This design was run with modified .lib files in place of the original ASAP7 PDK's. Gate delays, capacitances and power were changed (see the excerpt below), so these are not the results of the original ASAP7. The PDK's .lef, .gds and wire RC files are unchanged.

File: src/rtl/aes_pkg.sv
// Shared AES definitions: FSM encoding, GF(2^8) reduction constant, state geometry,
// and the xtime primitive used by the column mixers.
package aes_pkg;

  typedef enum logic [1:0] {
    IDLE = 2'd0,
    BUSY = 2'd1,
    DONE = 2'd2
  } fsm_t;

  localparam logic [7:0] AES_POLY = 8'h1B;
  localparam int         COL_W    = 32;
  localparam int         NUM_COLS = 4;
  localparam int         STATE_W  = COL_W * NUM_COLS;

  // Multiply by x in GF(2^8), reducing by x^8+x^4+x^3+x+1.
  function automatic logic [7:0] xtime(input logic [7:0] b);
    return {b[6:0], 1'b0} ^ (b[7] ? AES_POLY : 8'h00);
  endfunction

endpackage

File: src/rtl/inv_mix_column_word.sv
// Combinational InvMixColumns on one 32-bit column (byte 0 = MSB), built from
// chained xtime only; zero latency, no flow control.
module inv_mix_column_word
  import aes_pkg::*;
(
  input  logic [COL_W-1:0] col_in,
  output logic [COL_W-1:0] col_out
);

  logic [7:0] b   [4];
  logic [7:0] m2  [4];
  logic [7:0] m4  [4];
  logic [7:0] m8  [4];
  logic [7:0] m09 [4];
  logic [7:0] m0b [4];
  logic [7:0] m0d [4];
  logic [7:0] m0e [4];

  always_comb begin
    for (int i = 0; i < 4; i++) begin
      b[i]   = col_in[COL_W-1-8*i -: 8];
      m2[i]  = xtime(b[i]);
      m4[i]  = xtime(m2[i]);
      m8[i]  = xtime(m4[i]);
      // 09 = 8+1, 0b = 8+2+1, 0d = 8+4+1, 0e = 8+4+2
      m09[i] = m8[i] ^ b[i];
      m0b[i] = m8[i] ^ m2[i] ^ b[i];
      m0d[i] = m8[i] ^ m4[i] ^ b[i];
      m0e[i] = m8[i] ^ m4[i] ^ m2[i];
    end
  end

  assign col_out[31:24] = m0e[0] ^ m0b[1] ^ m0d[2] ^ m09[3];
  assign col_out[23:16] = m09[0] ^ m0e[1] ^ m0b[2] ^ m0d[3];
  assign col_out[15:8]  = m0d[0] ^ m09[1] ^ m0e[2] ^ m0b[3];
  assign col_out[7:0]   = m0b[0] ^ m0d[1] ^ m09[2] ^ m0e[3];

endmodule

File: src/rtl/inv_mix_columns_iter.sv
// Iterative AES InvMixColumns: one column per cycle through a single shared mixer, result 4 clocks
// after accept; accepts only from IDLE and holds the result in DONE until out_ready.
module inv_mix_columns_iter
  import aes_pkg::*;
#(
  parameter int NB = NUM_COLS
) (
  input  logic                  clk,
  input  logic                  rst,
  input  logic                  in_valid,
  output logic                  in_ready,
  input  logic [COL_W*NB-1:0]   state_in,
  output logic                  out_valid,
  input  logic                  out_ready,
  output logic [COL_W*NB-1:0]   state_out
);

  localparam int SW = COL_W * NB;

  fsm_t          fsm_q, fsm_d;
  logic [1:0]    col_q, col_d;
  logic [SW-1:0] data_q, data_d;
  logic          in_ready_q, in_ready_d;
  logic          out_valid_q, out_valid_d;

  logic [COL_W-1:0] mix_in;
  logic [COL_W-1:0] mix_out;

  assign mix_in = data_q[SW-1-COL_W*int'(col_q) -: COL_W];

  inv_mix_column_word u_mix (
    .col_in  (mix_in),
    .col_out (mix_out)
  );

  always_comb begin
    fsm_d       = fsm_q;
    col_d       = col_q;
    data_d      = data_q;
    in_ready_d  = in_ready_q;
    out_valid_d = out_valid_q;
    case (fsm_q)
      IDLE: begin
        if (in_valid) begin
          data_d     = state_in;
          col_d      = 2'd0;
          fsm_d      = BUSY;
          in_ready_d = 1'b0;
        end
      end
      BUSY: begin
        // Column is rewritten in place; the counter wraps back to 0 after the last column.
        data_d[SW-1-COL_W*int'(col_q) -: COL_W] = mix_out;
        col_d = col_q + 2'd1;
        if (col_q == 2'(NB - 1)) begin
          fsm_d       = DONE;
          out_valid_d = 1'b1;
        end
      end
      DONE: begin
        if (out_ready) begin
          fsm_d       = IDLE;
          out_valid_d = 1'b0;
          in_ready_d  = 1'b1;
        end
      end
      default: begin
        fsm_d       = IDLE;
        in_ready_d  = 1'b1;
        out_valid_d = 1'b0;
      end
    endcase
  end

  always_ff @(posedge clk) begin
    if (rst) begin
      fsm_q       <= IDLE;
      col_q       <= 2'd0;
      data_q      <= '0;
      in_ready_q  <= 1'b1;
      out_valid_q <= 1'b0;
    end else begin
      fsm_q       <= fsm_d;
      col_q       <= col_d;
      data_q      <= data_d;
      in_ready_q  <= in_ready_d;
      out_valid_q <= out_valid_d;
    end
  end

  assign in_ready  = in_ready_q;
  assign out_valid = out_valid_q;
  assign state_out = data_q;

endmodule

File: config.mk
export PLATFORM = asap7
export DESIGN_NAME = inv_mix_columns_iter
export DESIGN_NICKNAME = d
export VERILOG_FILES = /design/src/rtl/aes_pkg.sv /design/src/rtl/inv_mix_column_word.sv /design/src/rtl/inv_mix_columns_iter.sv
export SDC_FILE = /design/constraint.sdc
export NUM_CORES = 1
export LEC_CHECK = 0
export ABC_AREA = 1
export BUFFER_PORTS_ARGS = -buffer_cell BUFx2_ASAP7_75t_R
export CAP_MARGIN = 5
export CORE_ASPECT_RATIO = 0.5
export CORE_MARGIN = 3
export CORE_UTILIZATION = 56
export CORNER = WC
export DETAILED_ROUTE_END_ITERATION = 10
export PLACE_DENSITY = 0.77
export SLEW_MARGIN = 20
export SYNTH_ARGS = -nofsm -noshare
export SYNTH_HDL_FRONTEND = slang
export SYNTH_HIERARCHICAL = 1
export SYNTH_MINIMUM_KEEP_SIZE = 0
export SYNTH_SLANG_ARGS = --single-unit
export TNS_END_PERCENT = 5
export WC_NLDM_LIB_FILES = /design/modified/asap7sc7p5t_AO_RVT_SS_nldm_211120.lib /design/modified/asap7sc7p5t_INVBUF_RVT_SS_nldm_220122.lib /design/modified/asap7sc7p5t_OA_RVT_SS_nldm_211120.lib /design/modified/asap7sc7p5t_SIMPLE_RVT_SS_nldm_211120.lib /design/modified/asap7sc7p5t_SEQ_RVT_SS_nldm_220123.lib
File: constraint.sdc
# times in ps, capacitances in fF
create_clock -name clk -period 3460 [get_ports clk]
set_clock_uncertainty 10 [all_clocks]
set_input_delay 0 -clock clk [delete_from_list [all_inputs] [get_ports clk]]
set_output_delay 0 -clock clk [all_outputs]
set_load 0.5 [all_outputs]
File: asap7_excerpts/config.mk
# Excerpt of asap7/config.mk
# A value set with ?= is a default, which the design's own settings replace.
export DONT_USE_CELLS          = *x1p*_ASAP7* *xp*_ASAP7*
export DONT_USE_CELLS          += SDF* ICG*
export IO_PLACER_H             ?= M4
export IO_PLACER_V             ?= M5
export MIN_ROUTING_LAYER       ?= M2
export MIN_CLK_ROUTING_LAYER   ?= M4
export MAX_ROUTING_LAYER       ?= M7
File: asap7_excerpts/tech.lef
# Excerpt of asap7/lef/asap7_tech_1x_201209.lef
LAYER M2
  TYPE ROUTING ;
  DIRECTION HORIZONTAL ;
  WIDTH 0.018 ;
  PITCH 0.045 0.036 ;
END M2
LAYER M3
  TYPE ROUTING ;
  DIRECTION VERTICAL ;
  PITCH 0.036 ;
  WIDTH 0.018 ;
END M3
LAYER M4
  TYPE ROUTING ;
  DIRECTION HORIZONTAL ;
  PITCH 0.048 ;
  WIDTH 0.024 ;
END M4
LAYER M5
  TYPE ROUTING ;
  DIRECTION VERTICAL ;
  PITCH 0.048 ;
  WIDTH 0.024 ;
END M5
LAYER M6
  TYPE ROUTING ;
  DIRECTION HORIZONTAL ;
  PITCH 0.064 ;
  WIDTH 0.032 ;
END M6
LAYER M7
  TYPE ROUTING ;
  DIRECTION VERTICAL ;
  PITCH 0.064 ;
  WIDTH 0.032 ;
  TYPE ROUTING ;
  DIRECTION VERTICAL ;
END M7
# Excerpt of asap7/lef/asap7sc7p5t_28_R_1x_220121a.lef
SITE asap7sc7p5t
  CLASS CORE ;
  SIZE 0.054 BY 0.270 ;
END asap7sc7p5t
File: asap7_excerpts/setRC.tcl
# Excerpt of asap7/setRC.tcl
# Resistance in kohm and capacitance in fF, per um of wire. Final timing uses extracted values instead.
set_layer_rc -layer M2 -resistance 4.62311E-02 -capacitance 1.84542E-01
set_layer_rc -layer M3 -resistance 3.63251E-02 -capacitance 1.53955E-01
set_layer_rc -layer M4 -resistance 2.03083E-02 -capacitance 1.89434E-01
set_layer_rc -layer M5 -resistance 1.93005E-02 -capacitance 1.71593E-01
set_layer_rc -layer M6 -resistance 1.18619E-02 -capacitance 1.76146E-01
set_layer_rc -layer M7 -resistance 1.25311E-02 -capacitance 1.47030E-01
set_wire_rc -signal -resistance 3.23151E-02 -capacitance 1.73323E-01
set_wire_rc -clock -resistance 5.13971E-02 -capacitance 1.44549E-01
File: asap7_excerpts/modified/cells.lib
/* Modified .lib (not the original ASAP7 values) */
/* An excerpt, not the whole library; the values are the modified ones that the flow read. Cells:
   for some kinds of gate, the type with the most instances after synthesis. It also covers part of
   the worst setup path after synthesis. Delay tables are given for some arcs of that path, cut to
   the rows and columns near its slews and loads. Of an arc's conditions, only those that set its
   delay on the path are kept. Further tables are examples, with their first few index points only.
   All files have the units and conditions of the first. Other cells, attributes and tables are
   omitted. */
/* /design/modified/asap7sc7p5t_AO_RVT_SS_nldm_211120.lib (modified) */
library (asap7sc7p5t_AO_RVT_SS_nldm_211120) {
  delay_model : table_lookup;
  capacitive_load_unit (1,ff);
  leakage_power_unit : "1pW";
  time_unit : "1ps";
  voltage_unit : "1V";
  nom_voltage : 0.63;
  lu_table_template (delay_template_7x7_x1) {
    variable_1 : input_net_transition;
    variable_2 : total_output_net_capacitance;
  }
  cell (AOI21x1_ASAP7_75t_R) {
    area : 0.11664;
    leakage_power () {
      value : 1284.23;
    }
    pin (Y) {
      direction : output;
      function : "(!A1 * !B) + (!A2 * !B)";
      timing () {
        related_pin : "A1";
        timing_sense : negative_unate;
        timing_type : combinational;
        cell_rise (delay_template_7x7_x1) {
          index_1 ("5, 10, 20");
          index_2 ("0.36, 0.72, 1.44");
          values ( \
            "19.1508, 23.0593, 30.5849", \
            "21.0411, 24.9781, 32.6126", \
            "24.6186, 28.7478, 36.4226" \
          );
        }
      }
    }
    pin (A1) {
      direction : input;
      capacitance : 1.3177;
    }
    pin (A2) {
      direction : input;
      capacitance : 1.13325;
    }
    pin (B) {
      direction : input;
      capacitance : 1.36493;
    }
  }
}
/* /design/modified/asap7sc7p5t_INVBUF_RVT_SS_nldm_220122.lib (modified) */
library (asap7sc7p5t_INVBUF_RVT_SS_nldm_211120) {
  lu_table_template (delay_template_7x7_x1) {
    variable_1 : input_net_transition;
    variable_2 : total_output_net_capacitance;
  }
  cell (BUFx2_ASAP7_75t_R) {
    area : 0.0729;
    leakage_power () {
      value : 1112.68;
    }
    pin (Y) {
      direction : output;
      function : "A";
    }
    pin (A) {
      direction : input;
      capacitance : 0.5065;
    }
  }
  cell (BUFx4f_ASAP7_75t_R) {
    area : 0.11664;
    pin (Y) {
      direction : output;
      function : "A";
      timing () {
        related_pin : "A";
        timing_sense : positive_unate;
        timing_type : combinational;
        cell_fall (delay_template_7x7_x1) {
          index_1 ("10, 20, 40, 80");
          index_2 ("2.88, 5.76, 11.52");
          values ( \
            "26.7161, 31.09, 38.5914", \
            "30.203, 34.5703, 42.0712", \
            "36.8626, 41.2753, 48.7708", \
            "46.9293, 51.6206, 59.3687" \
          );
        }
      }
    }
    pin (A) {
      direction : input;
      capacitance : 0.948612;
    }
  }
  cell (INVx1_ASAP7_75t_R) {
    area : 0.04374;
    leakage_power () {
      value : 332.364;
    }
    pin (Y) {
      direction : output;
      function : "!A";
      timing () {
        related_pin : "A";
        timing_sense : negative_unate;
        timing_type : combinational;
        cell_fall (delay_template_7x7_x1) {
          index_1 ("40, 80, 160");
          index_2 ("1.44, 2.88");
          values ( \
            "38.5949, 52.3557", \
            "52.898, 72.2056", \
            "71.9465, 98.5515" \
          );
        }
      }
    }
    pin (A) {
      direction : input;
      capacitance : 0.781334;
    }
  }
}
/* /design/modified/asap7sc7p5t_OA_RVT_SS_nldm_211120.lib (modified) */
library (asap7sc7p5t_OA_RVT_SS_nldm_211120) {
  lu_table_template (delay_template_7x7_x1) {
    variable_1 : input_net_transition;
    variable_2 : total_output_net_capacitance;
  }
  power_lut_template (power_template_7x7_x1) {
    variable_1 : input_transition_time;
    variable_2 : total_output_net_capacitance;
  }
  cell (OAI21x1_ASAP7_75t_R) {
    area : 0.11664;
    leakage_power () {
      value : 1260.08;
    }
    pin (Y) {
      direction : output;
      function : "(!A1 * !A2) + (!B)";
      timing () {
        related_pin : "A2";
        timing_sense : negative_unate;
        timing_type : combinational;
        cell_rise (delay_template_7x7_x1) {
          index_1 ("10, 20, 40, 80");
          index_2 ("0.72, 1.44, 2.88");
          values ( \
            "17.6832, 22.6752, 32.6127", \
            "20.426, 25.4427, 35.3368", \
            "24.8573, 30.5306, 40.9022", \
            "30.8057, 37.9614, 50.2574" \
          );
        }
      }
      internal_power () {
        related_pin : "B";
        when : "(!A1 * A2)";
        rise_power (power_template_7x7_x1) {
          index_1 ("5, 10, 20");
          index_2 ("0.72, 1.44, 2.88");
          values ( \
            "0.234282, 0.237213, 0.239785", \
            "0.230117, 0.233042, 0.23719", \
            "0.224501, 0.228442, 0.231205" \
          );
        }
      }
    }
    pin (A1) {
      direction : input;
      capacitance : 1.07965;
    }
    pin (A2) {
      direction : input;
      capacitance : 0.918085;
    }
    pin (B) {
      direction : input;
      capacitance : 1.22594;
    }
  }
}
/* /design/modified/asap7sc7p5t_SIMPLE_RVT_SS_nldm_211120.lib (modified) */
library (asap7sc7p5t_SIMPLE_RVT_SS_nldm_211120) {
  lu_table_template (delay_template_7x7_x1) {
    variable_1 : input_net_transition;
    variable_2 : total_output_net_capacitance;
  }
  power_lut_template (power_template_7x7_x1) {
    variable_1 : input_transition_time;
    variable_2 : total_output_net_capacitance;
  }
  cell (AND3x1_ASAP7_75t_R) {
    area : 0.08748;
    leakage_power () {
      value : 723.744;
    }
    pin (Y) {
      direction : output;
      function : "(A * B * C)";
      timing () {
        related_pin : "C";
        timing_sense : positive_unate;
        timing_type : combinational;
        cell_fall (delay_template_7x7_x1) {
          index_1 ("10, 20, 40");
          index_2 ("0.72, 1.44, 2.88");
          values ( \
            "31.0902, 36.3805, 45.9582", \
            "35.8251, 41.1077, 50.7099", \
            "44.3123, 49.635, 59.2584" \
          );
        }
      }
    }
    pin (A) {
      direction : input;
      capacitance : 0.768135;
    }
    pin (B) {
      direction : input;
      capacitance : 0.715586;
    }
    pin (C) {
      direction : input;
      capacitance : 0.71448;
    }
  }
  cell (NAND2x1_ASAP7_75t_R) {
    area : 0.08748;
    leakage_power () {
      value : 703.731;
    }
    pin (Y) {
      direction : output;
      function : "(!A) + (!B)";
      timing () {
        related_pin : "A";
        timing_sense : negative_unate;
        timing_type : combinational;
        cell_rise (delay_template_7x7_x1) {
          index_1 ("5, 10");
          index_2 ("0.72, 1.44, 2.88");
          values ( \
            "21.7385, 28.6315, 42.1271", \
            "24.1263, 31.0785, 44.6301" \
          );
        }
      }
    }
    pin (A) {
      direction : input;
      capacitance : 1.32261;
    }
    pin (B) {
      direction : input;
      capacitance : 1.32195;
    }
  }
  cell (NOR2x1_ASAP7_75t_R) {
    area : 0.08748;
    leakage_power () {
      value : 987.347;
    }
    pin (Y) {
      direction : output;
      function : "(!A * !B)";
      timing () {
        related_pin : "B";
        timing_sense : negative_unate;
        timing_type : combinational;
        cell_rise (delay_template_7x7_x1) {
          index_1 ("20, 40");
          index_2 ("0.72, 1.44");
          values ( \
            "21.3028, 27.4088", \
            "26.4362, 34.6519" \
          );
        }
      }
    }
    pin (A) {
      direction : input;
      capacitance : 1.30688;
    }
    pin (B) {
      direction : input;
      capacitance : 1.32836;
    }
  }
  cell (OR3x1_ASAP7_75t_R) {
    area : 0.08748;
    leakage_power () {
      value : 540.783;
    }
    pin (Y) {
      direction : output;
      function : "(A) + (B) + (C)";
    }
    pin (A) {
      direction : input;
      capacitance : 0.768851;
    }
    pin (B) {
      direction : input;
      capacitance : 0.715264;
    }
    pin (C) {
      direction : input;
      capacitance : 0.715994;
    }
  }
  cell (OR4x1_ASAP7_75t_R) {
    area : 0.10206;
    pin (Y) {
      direction : output;
      function : "(A) + (B) + (C) + (D)";
      timing () {
        related_pin : "A";
        timing_sense : positive_unate;
        timing_type : combinational;
        cell_fall (delay_template_7x7_x1) {
          index_1 ("10, 20");
          index_2 ("0.72, 1.44");
          values ( \
            "54.2058, 60.9704", \
            "56.0355, 62.7809" \
          );
        }
      }
    }
    pin (A) {
      direction : input;
      capacitance : 0.775583;
    }
    pin (B) {
      direction : input;
      capacitance : 0.713832;
    }
    pin (C) {
      direction : input;
      capacitance : 0.708194;
    }
    pin (D) {
      direction : input;
      capacitance : 0.734924;
    }
  }
  cell (XNOR2x2_ASAP7_75t_R) {
    area : 0.16038;
    pin (Y) {
      direction : output;
      function : "(A * B) + (!A * !B)";
      timing () {
        related_pin : "B";
        timing_sense : negative_unate;
        timing_type : combinational;
        when : "!A";
        cell_fall (delay_template_7x7_x1) {
          index_1 ("80, 160");
          index_2 ("1.44, 2.88");
          values ( \
            "120.222, 129.922", \
            "140.562, 150.267" \
          );
        }
      }
    }
    pin (A) {
      direction : input;
      capacitance : 0.99241;
    }
    pin (B) {
      direction : input;
      capacitance : 0.94467;
    }
  }
  cell (XOR2x2_ASAP7_75t_R) {
    area : 0.16038;
    leakage_power () {
      value : 1810.34;
    }
    pin (Y) {
      direction : output;
      function : "(A * !B) + (!A * B)";
      internal_power () {
        related_pin : "B";
        when : "!A";
        rise_power (power_template_7x7_x1) {
          index_1 ("5, 10");
          index_2 ("1.44, 2.88");
          values ( \
            "0.18941, 0.195203", \
            "0.188247, 0.193807" \
          );
        }
      }
    }
    pin (A) {
      direction : input;
      capacitance : 0.931981;
    }
    pin (B) {
      direction : input;
      capacitance : 0.991272;
    }
  }
}
/* /design/modified/asap7sc7p5t_SEQ_RVT_SS_nldm_220123.lib (modified) */
library (asap7sc7p5t_SEQ_RVT_SS_nldm_220123) {
  lu_table_template (delay_template_7x7) {
    variable_1 : input_net_transition;
    variable_2 : total_output_net_capacitance;
  }
  power_lut_template (passive_power_template_7x1) {
    variable_1 : input_transition_time;
  }
  cell (DFFHQNx1_ASAP7_75t_R) {
    area : 0.2916;
    leakage_power () {
      value : 1951.91;
    }
    pin (QN) {
      direction : output;
      function : "IQN";
      timing () {
        related_pin : "CLK";
        timing_sense : non_unate;
        timing_type : rising_edge;
        cell_fall (delay_template_7x7) {
          index_1 ("5, 10");
          index_2 ("0.72, 1.44");
          values ( \
            "64.1173, 71.8439", \
            "65.8033, 73.5259" \
          );
        }
      }
    }
    pin (CLK) {
      direction : input;
      capacitance : 0.558298;
      internal_power () {
        when : "(!D * !QN)";
        fall_power (passive_power_template_7x1) {
          index_1 ("5, 10, 20");
          values ( \
            "0.649875, 0.646847, 0.640947" \
          );
        }
      }
    }
    pin (D) {
      direction : input;
      capacitance : 0.655908;
    }
    ff (IQN,IQNN) {
      clocked_on : "CLK";
      next_state : "!D";
    }
  }
}
The following results are with the modified .lib, not the original.
# Word-level counts from Yosys, hierarchy flattened
# Cells that the tools add are included.
[totals]
n_memories = 0
romBits = 0
latch_bits = 0
elab_cells = 100
out_inout_bits = 130
ramBits = 0
ff_bits = 134
[op_classes]
n_addsub = 3
eq_ne = 6
n_div = 0
bitwise_logic = 50
n_shift = 3
n_lt_le_gt_ge = 0
multipliers = 0
n_reduce_logical = 6
muxes = 27
[ops]
columns = ["operator", "n"]
rows = [
  ["$xor A8 B8 Y8", 48],
  ["$pmux W128 S2", 1],
  ["$shift A32 B33 Y159 const A", 1],
  ["$shiftx A159 B8 Y32", 1],
  ["$shiftx A32 B33 Y159", 1],
  ["$bwmux W128", 1],
  ["$mux W128", 1],
  ["$mux W5", 12],
  ["$neg A8 Y33", 1],
  ["$reduce_and A3 Y1", 3],
  ["$mux W2", 4],
  ["$sub A7 B7 Y8 const A", 1],
  ["$ne A2 B2 Y1 const B", 3],
  ["$pmux W1 S3", 2],
  ["$pmux W2 S3", 1],
  ["$eq A2 B2 Y1 const B", 2],
  ["$mux W1", 4],
  ["$pmux W2 S2", 1],
  ["$add A2 B1 Y2 const B", 1],
  ["$eq A2 B1 Y1 const B", 1],
  ["$logic_not A2 Y1", 1],
  ["$not A1 Y1", 2],
  ["$reduce_and A2 Y1", 1],
  ["$reduce_bool A2 Y1", 1],
]

# Logic depth before layout (Yosys ltp)
[depth]
ltp_word = 16
depth_mapped = 23
ltp_nobuf = 18

# Cells and area by module
# Netlist, hierarchy kept.
[by_module_without_submodules]
columns = ["mod", "area_each_um2", "n_inst", "cells_each", "seq_area_each_um2"]
rows = [
  ["inv_mix_columns_iter", 136.308, 1, 1246, 39.074],
  ["inv_mix_column_word", 58.874, 1, 484, 0.000],
]

# Least setup slack after synthesis
# No wires, ideal clock.
[synth_path]
path_kind = "reg-to-reg"
start = "register col_q[0]"
end = "register data_q[20] (netlist: state_out[20])"
required_ps = 3422.2
arrival_ps = 1117.2
stages_incl_launch_ff = 18
setup_slack_ps = 2305.1
n_path_buf = 5
period_less_slack_ps = 1154.9
cell_sequence = "DFFHQNx1 > BUFx4f > BUFx2 > BUFx2 > BUFx2 > AND3x1 > OR4x1 > BUFx6f > XOR2x2 > XNOR2x2 > XOR2x2 > XOR2x1 > XOR2x1 > INVx1 > OR3x1 > OAI21x1 > NOR2x1 > NOR2x1"
[synth_via]
word_cells_on_any_way = 67
[synth_lines]
columns = ["item", "line_no", "rtl"]
rows = [
  ["start: declaration", "inv_mix_columns_iter.sv:21", "logic [1:0] col_q, col_d;"],
  ["start signal: assignment", "inv_mix_columns_iter.sv:84", "col_q <= col_d;"],
  ["$sub A7 B7 Y8", "inv_mix_columns_iter.sv:29", "assign mix_in = data_q[SW-1-COL_W*int'(col_q) -: COL_W];"],
  ["$shiftx A159 B8 Y32", "inv_mix_columns_iter.sv:29", ""],
  ["named net mix_in[13]", "inv_mix_columns_iter.sv:26", "logic [COL_W-1:0] mix_in;"],
  ["$xor A8 B8 Y8 (2 in series)", "aes_pkg.sv:18", "return {b[6:0], 1'b0} ^ (b[7] ? AES_POLY : 8'h00);"],
  ["$mux W5", "aes_pkg.sv:18", ""],
  ["$xor A8 B8 Y8", "aes_pkg.sv:18", ""],
  ["$xor A8 B8 Y8 (2 in series)", "inv_mix_column_word.sv:27", "m0b[i] = m8[i] ^ m2[i] ^ b[i];"],
  ["$xor A8 B8 Y8 (2 in series)", "inv_mix_column_word.sv:34", "assign col_out[23:16] = m09[0] ^ m0e[1] ^ m0b[2] ^ m0d[3];"],
  ["named net mix_out[20]", "inv_mix_columns_iter.sv:27", "logic [COL_W-1:0] mix_out;"],
  ["$shiftx A32 B33 Y159", "inv_mix_columns_iter.sv:53", "data_d[SW-1-COL_W*int'(col_q) -: COL_W] = mix_out;"],
  ["$bwmux W128", "inv_mix_columns_iter.sv:53", ""],
  ["$pmux W128 S2", "inv_mix_columns_iter.sv:42", "case (fsm_q)"],
  ["end signal: assignment", "inv_mix_columns_iter.sv:85", "data_q <= data_d;"],
  ["end: declaration", "inv_mix_columns_iter.sv:22", "logic [SW-1:0] data_q, data_d;"],
]
# The timed path passes the listed nets, and every way through them passes these cells.
# A chain may end at the register's enable or synchronous reset.

# Final worst setup path
[layout_path]
start = "register col_q[1]"
end = "register data_q[5] (netlist: state_out[5])"
[layout_via]
word_cells_on_any_way = 67
[layout_lines]
columns = ["item", "line_no", "rtl"]
rows = [
  ["$sub A7 B7 Y8 *", "inv_mix_columns_iter.sv:29", ""],
  ["$shiftx A159 B8 Y32 *", "inv_mix_columns_iter.sv:29", ""],
  ["named net mix_in[7]", "inv_mix_columns_iter.sv:26", ""],
  ["$mux W5 *", "aes_pkg.sv:18", ""],
  ["$xor A8 B8 Y8 * (2 in series)", "aes_pkg.sv:18", ""],
  ["$xor A8 B8 Y8", "aes_pkg.sv:18", ""],
  ["$xor A8 B8 Y8 * (2 in series)", "inv_mix_column_word.sv:29", "m0e[i] = m8[i] ^ m4[i] ^ m2[i];"],
  ["$xor A8 B8 Y8 *", "inv_mix_column_word.sv:36", "assign col_out[7:0] = m0b[0] ^ m0d[1] ^ m09[2] ^ m0e[3];"],
  ["named net mix_out[5]", "inv_mix_columns_iter.sv:27", ""],
  ["$shiftx A32 B33 Y159 *", "inv_mix_columns_iter.sv:53", ""],
  ["$bwmux W128 *", "inv_mix_columns_iter.sv:53", ""],
  ["$pmux W128 S2 *", "inv_mix_columns_iter.sv:42", ""],
]
# Mark *: on every way through the listed nets, which the timed path passes. The rest lies on a longest branch.

# The excerpt's cells in the synthesized netlist
[synth_cell_usage]
columns = ["cell", "n", "total_area_um2"]
rows = [
  ["INVx1", 253, 11.066],
  ["NOR2x1", 193, 16.884],
  ["OAI21x1", 182, 21.228],
  ["XOR2x2", 178, 28.548],
  ["DFFHQNx1", 134, 39.074],
  ["AND3x1", 122, 10.673],
  ["BUFx2", 91, 6.634],
  ["OR3x1", 88, 7.698],
  ["NAND2x1", 58, 5.074],
  ["OR4x1", 31, 3.164],
  ["XNOR2x2", 9, 1.443],
  ["AOI21x1", 9, 1.050],
  ["BUFx4f", 7, 0.816],
  ["types not in the excerpt (18)", 375, 41.830],
  ["all cells", 1730, 195.182],
]

# Worst setup path after synthesis, arc by arc
# No wires, ideal clock.
[synth_path_start]
path_kind = "reg-to-reg"
launch_clk_at_ps = 0.0
[synth_path_arcs]
columns = ["cell", "pins", "edges", "input_slew_ps", "load_fF", "arc_delay_ps", "t_out_ps"]
rows = [
  ["DFFHQNx1", "CLK -> QN", "rise -> fall", 0.0, 0.95, 64.9, 64.9],
  ["BUFx4f", "A -> Y", "fall -> fall", 31.2, 8.43, 41.8, 106.7],
  ["BUFx2", "A -> Y", "fall -> fall", 27.1, 5.06, 44.3, 151.0],
  ["BUFx2", "A -> Y", "fall -> fall", 31.0, 6.63, 49.5, 200.4],
  ["BUFx2", "A -> Y", "fall -> fall", 38.2, 6.99, 52.8, 253.2],
  ["AND3x1", "C -> Y", "fall -> fall", 40.0, 0.77, 44.7, 297.9],
  ["OR4x1", "A -> Y", "fall -> fall", 17.9, 1.12, 59.4, 357.3],
  ["BUFx6f", "A -> Y", "fall -> fall", 28.5, 7.79, 35.6, 392.9],
  ["XOR2x2", "B -> Y", "fall -> rise", 19.7, 6.91, 127.5, 520.4],
  ["XNOR2x2", "B -> Y", "rise -> fall", 99.2, 2.26, 130.6, 651.0],
  ["XOR2x2", "A -> Y", "fall -> rise", 42.0, 1.55, 103.6, 754.6],
  ["XOR2x1", "A -> Y", "rise -> rise", 37.3, 1.55, 71.6, 826.2],
  ["XOR2x1", "A -> Y", "rise -> rise", 66.4, 2.21, 90.7, 916.9],
  ["INVx1", "A -> Y", "rise -> fall", 86.7, 1.48, 55.1, 972.0],
  ["OR3x1", "A -> Y", "fall -> fall", 58.4, 0.92, 58.5, 1030.5],
  ["OAI21x1", "A2 -> Y", "fall -> rise", 23.3, 1.27, 25.1, 1055.6],
  ["NOR2x1", "A -> Y", "rise -> fall", 43.8, 1.33, 36.9, 1092.4],
  ["NOR2x1", "B -> Y", "fall -> rise", 36.1, 0.66, 24.7, 1117.2],
]
[synth_path_end]
arrival_ps = 1117.2
required_ps = 3422.2
setup_slack_ps = 2305.1

The following results are with the modified .lib, not the original.
==> impl_metrics.tcl <==
set metrics [dict create \
    drtIter0Drc 260 \
    io-pin-count 262 \
    crit_required_ps 3534 \
    arrival_ps 1587 \
    htreeDepth 4 \
    yosysMostFrequentCell "INVx1" \
    cp-end-kind "flip-flop" \
    setup_viol 0 \
    avgSynthCellArea_sq_um 0.1128 \
    drive_gt1_frac 0.4838 \
    status "finished, final reports clean" \
    gr-total-overflow 0 \
    grt_max_degree 91 \
    die_width_um 32.40 \
    min_path_type "input port to flip-flop" \
    via_per_inst 7.700 \
    syn-instance-count 1730 \
    drv_cap 0 \
    cp_max_fo 40 \
    yosysWarnings 33 \
    clkLatencyLatePin_ps 114 \
    die_h_um 19.20 \
    drv_slew 0 \
    root_buffer "BUFx8" \
    port_buffers 261 \
    min_period_ps 1513 \
    synth.net_count 1862 \
    synth-async-reset-ratio 0 \
    yosys.area.top_type "DFFHQNx1" \
    tns_ps 0 \
    finalCritPeriodShare 0.4373 \
    synth_cell_types 31 \
    final-hold-violation-count 0 \
    cts_setup_buffers 0 \
    dp_hpwl_mm 4.972 \
    ys_seq_area_frac 0.2002 \
    cts_sinks 134 \
    clkTransAtPathRegs_ps 21 \
    coreArea_sq_um 341.5 \
    die_area_sq_um 622.2 \
    fmax_mhz 660.9 \
    cts_buffers 17 \
    fin_nets 2314 \
    holdBufCountCts 258 \
    yosysTopAreaCellShare 0.2002 \
    cp_slowest_cell "DFFHQNx3" \
    syn_to_final_growth_pct 21.86 \
    placed_area_sq_um 210.1 \
    fin_hold_ws_ps 0.9448 \
    grt_pass1_wl_mm 9.516 \
    critPathKind "flip-flop to flip-flop" \
    drc_errors 0 \
    fillers 1713 \
    synthFlopType "DFFHQNx1" \
    track_usage 0.1259 \
    antennaDiodeCount 0 \
    avgRoutedWirePerCell_um 2.918 \
    critical-path-top-cell-by-count "XOR2x2" \
    timing.critical_path.from_type "flip-flop" \
    ant_nets 0 \
    relSlewSlack 0.2185 \
    path_cells "NOR2x2 -> BUFx2 -> AND2x2 -> OR4x1 -> XOR2x2 -> XOR2x2 -> XOR2x2 -> XOR2x1 -> XOR2x1 -> INVx1 -> OR3x1 -> OAI21x1 -> NOR2x1 -> NOR2x1" \
    fin_area_sq_um 237.9 \
    yosys-top-cells-count "INVx1 (253), NOR2x1 (193), OAI21x1 (182)" \
    vias 17830 \
    cts_buffer_depth 2 \
    drt-total-wl_mm 6.758 \
    cts_resized 0 \
    critPathMaxStageDelay_ps 185 \
    synth.ff_latch_count 134 \
    synthTopCellsByArea "DFFHQNx1 (20%), XOR2x2 (15%), OAI21x1 (11%)" \
    rsz0062_at_grt "false" \
    gp_congestion 0.6517 \
    cts_tree "done" \
    core.rowCount 48 \
    drt-pass1-iter-count 4 \
    start_util 0.5715 \
    post-route-util 0.6965 \
    worstMarginPinSlew_ps 250.1 \
    grt_pass1_vias 15690 \
    syn_area_sq_um 195.2 \
]
## area by class of cell
type	instances	area, sq um	area share
multi-input cells	1210	133.4	0.5608
repair buffers	557	43.03	0.1809
flip-flops and latches	134	39.16	0.1646
inverters	262	11.84	0.04977
clock buffers	23	6.094	0.02562
well taps	121	3.528	0.01483
clock inverters	9	0.8165	0.003433
## placed cells by master, fill, tap and decap left out, drive strengths merged
cell    netlist  routed
XOR2        192     192
AND3        122     122
NAND3         1       1
NOR2        208     208
OR4          31      31
OA21        123     123
OR2          12      12
OAI22        51      51
OR3          88      88
BUF         124     580
DFFHQN      134     134
NAND2        61      61
INV         262     271
XNOR2         9       9
OAI21       182     182
AOI21         9       9
AND2        112     112
AO21          2       2
OA22          7       7
## state kept, by name (all words and copies together), names as in the netlist
name and cells:
in_ready 1, state_out 128, out_valid 1, fsm_q 2
col_q 2
## critical path: cells and delay by family (launching register included)
family | cells | cell delay (ps)
DFF | 1 | 185
xor gates and xnor gates | 5 | 590
and+or+nand+nor | 6 | 475
AOI/OAI and AO/OA | 1 | 27
buffers and inverters | 2 | 181
## routing by layer
metal	routed length (um)	vias to the layer above	GRT usage
M7	0	-	0
M6	1	0	0
M5	493	2	0.05317
M4	1136	352	0.05177
M3	3065	1798	0.2434
M2	2060	9279	0.2664
M1	-	6403	-
## metrics by stage
stage,cells,worst slack (ps)
after floorplan,1730,2305
after global placement,2013,1969
after detailed placement,2019,1960
after CTS,2309,1951
after global routing,2316,1910
final,2316,1947
## path summary, 6_finish.rpt
kind | start | end | slack, ps | cells after the start
max | col_q[1] | state_out[5] | 1947 | 14
min | state_in[21] | state_out[21] | 0.9 | 7
max reg2reg | col_q[1] | state_out[5] | 1947 | 14
min reg2reg | in_ready | in_ready | 72 | 1
## kinds of logic (layout without fill, tap and decap cells)
group	count (synthesis)	count (layout)	share of synthesized area
AOI/OAI and AO/OA	374	374	0.2227
and+or+nand+nor	635	635	0.2945
xor gates and xnor gates	201	201	0.1662
buffers and inverters	386	851	0.1164
DFF	134	134	0.2002
Power is not shown: default switching activity piles up to over one toggle a cycle in this logic, so the estimate is an artifact.
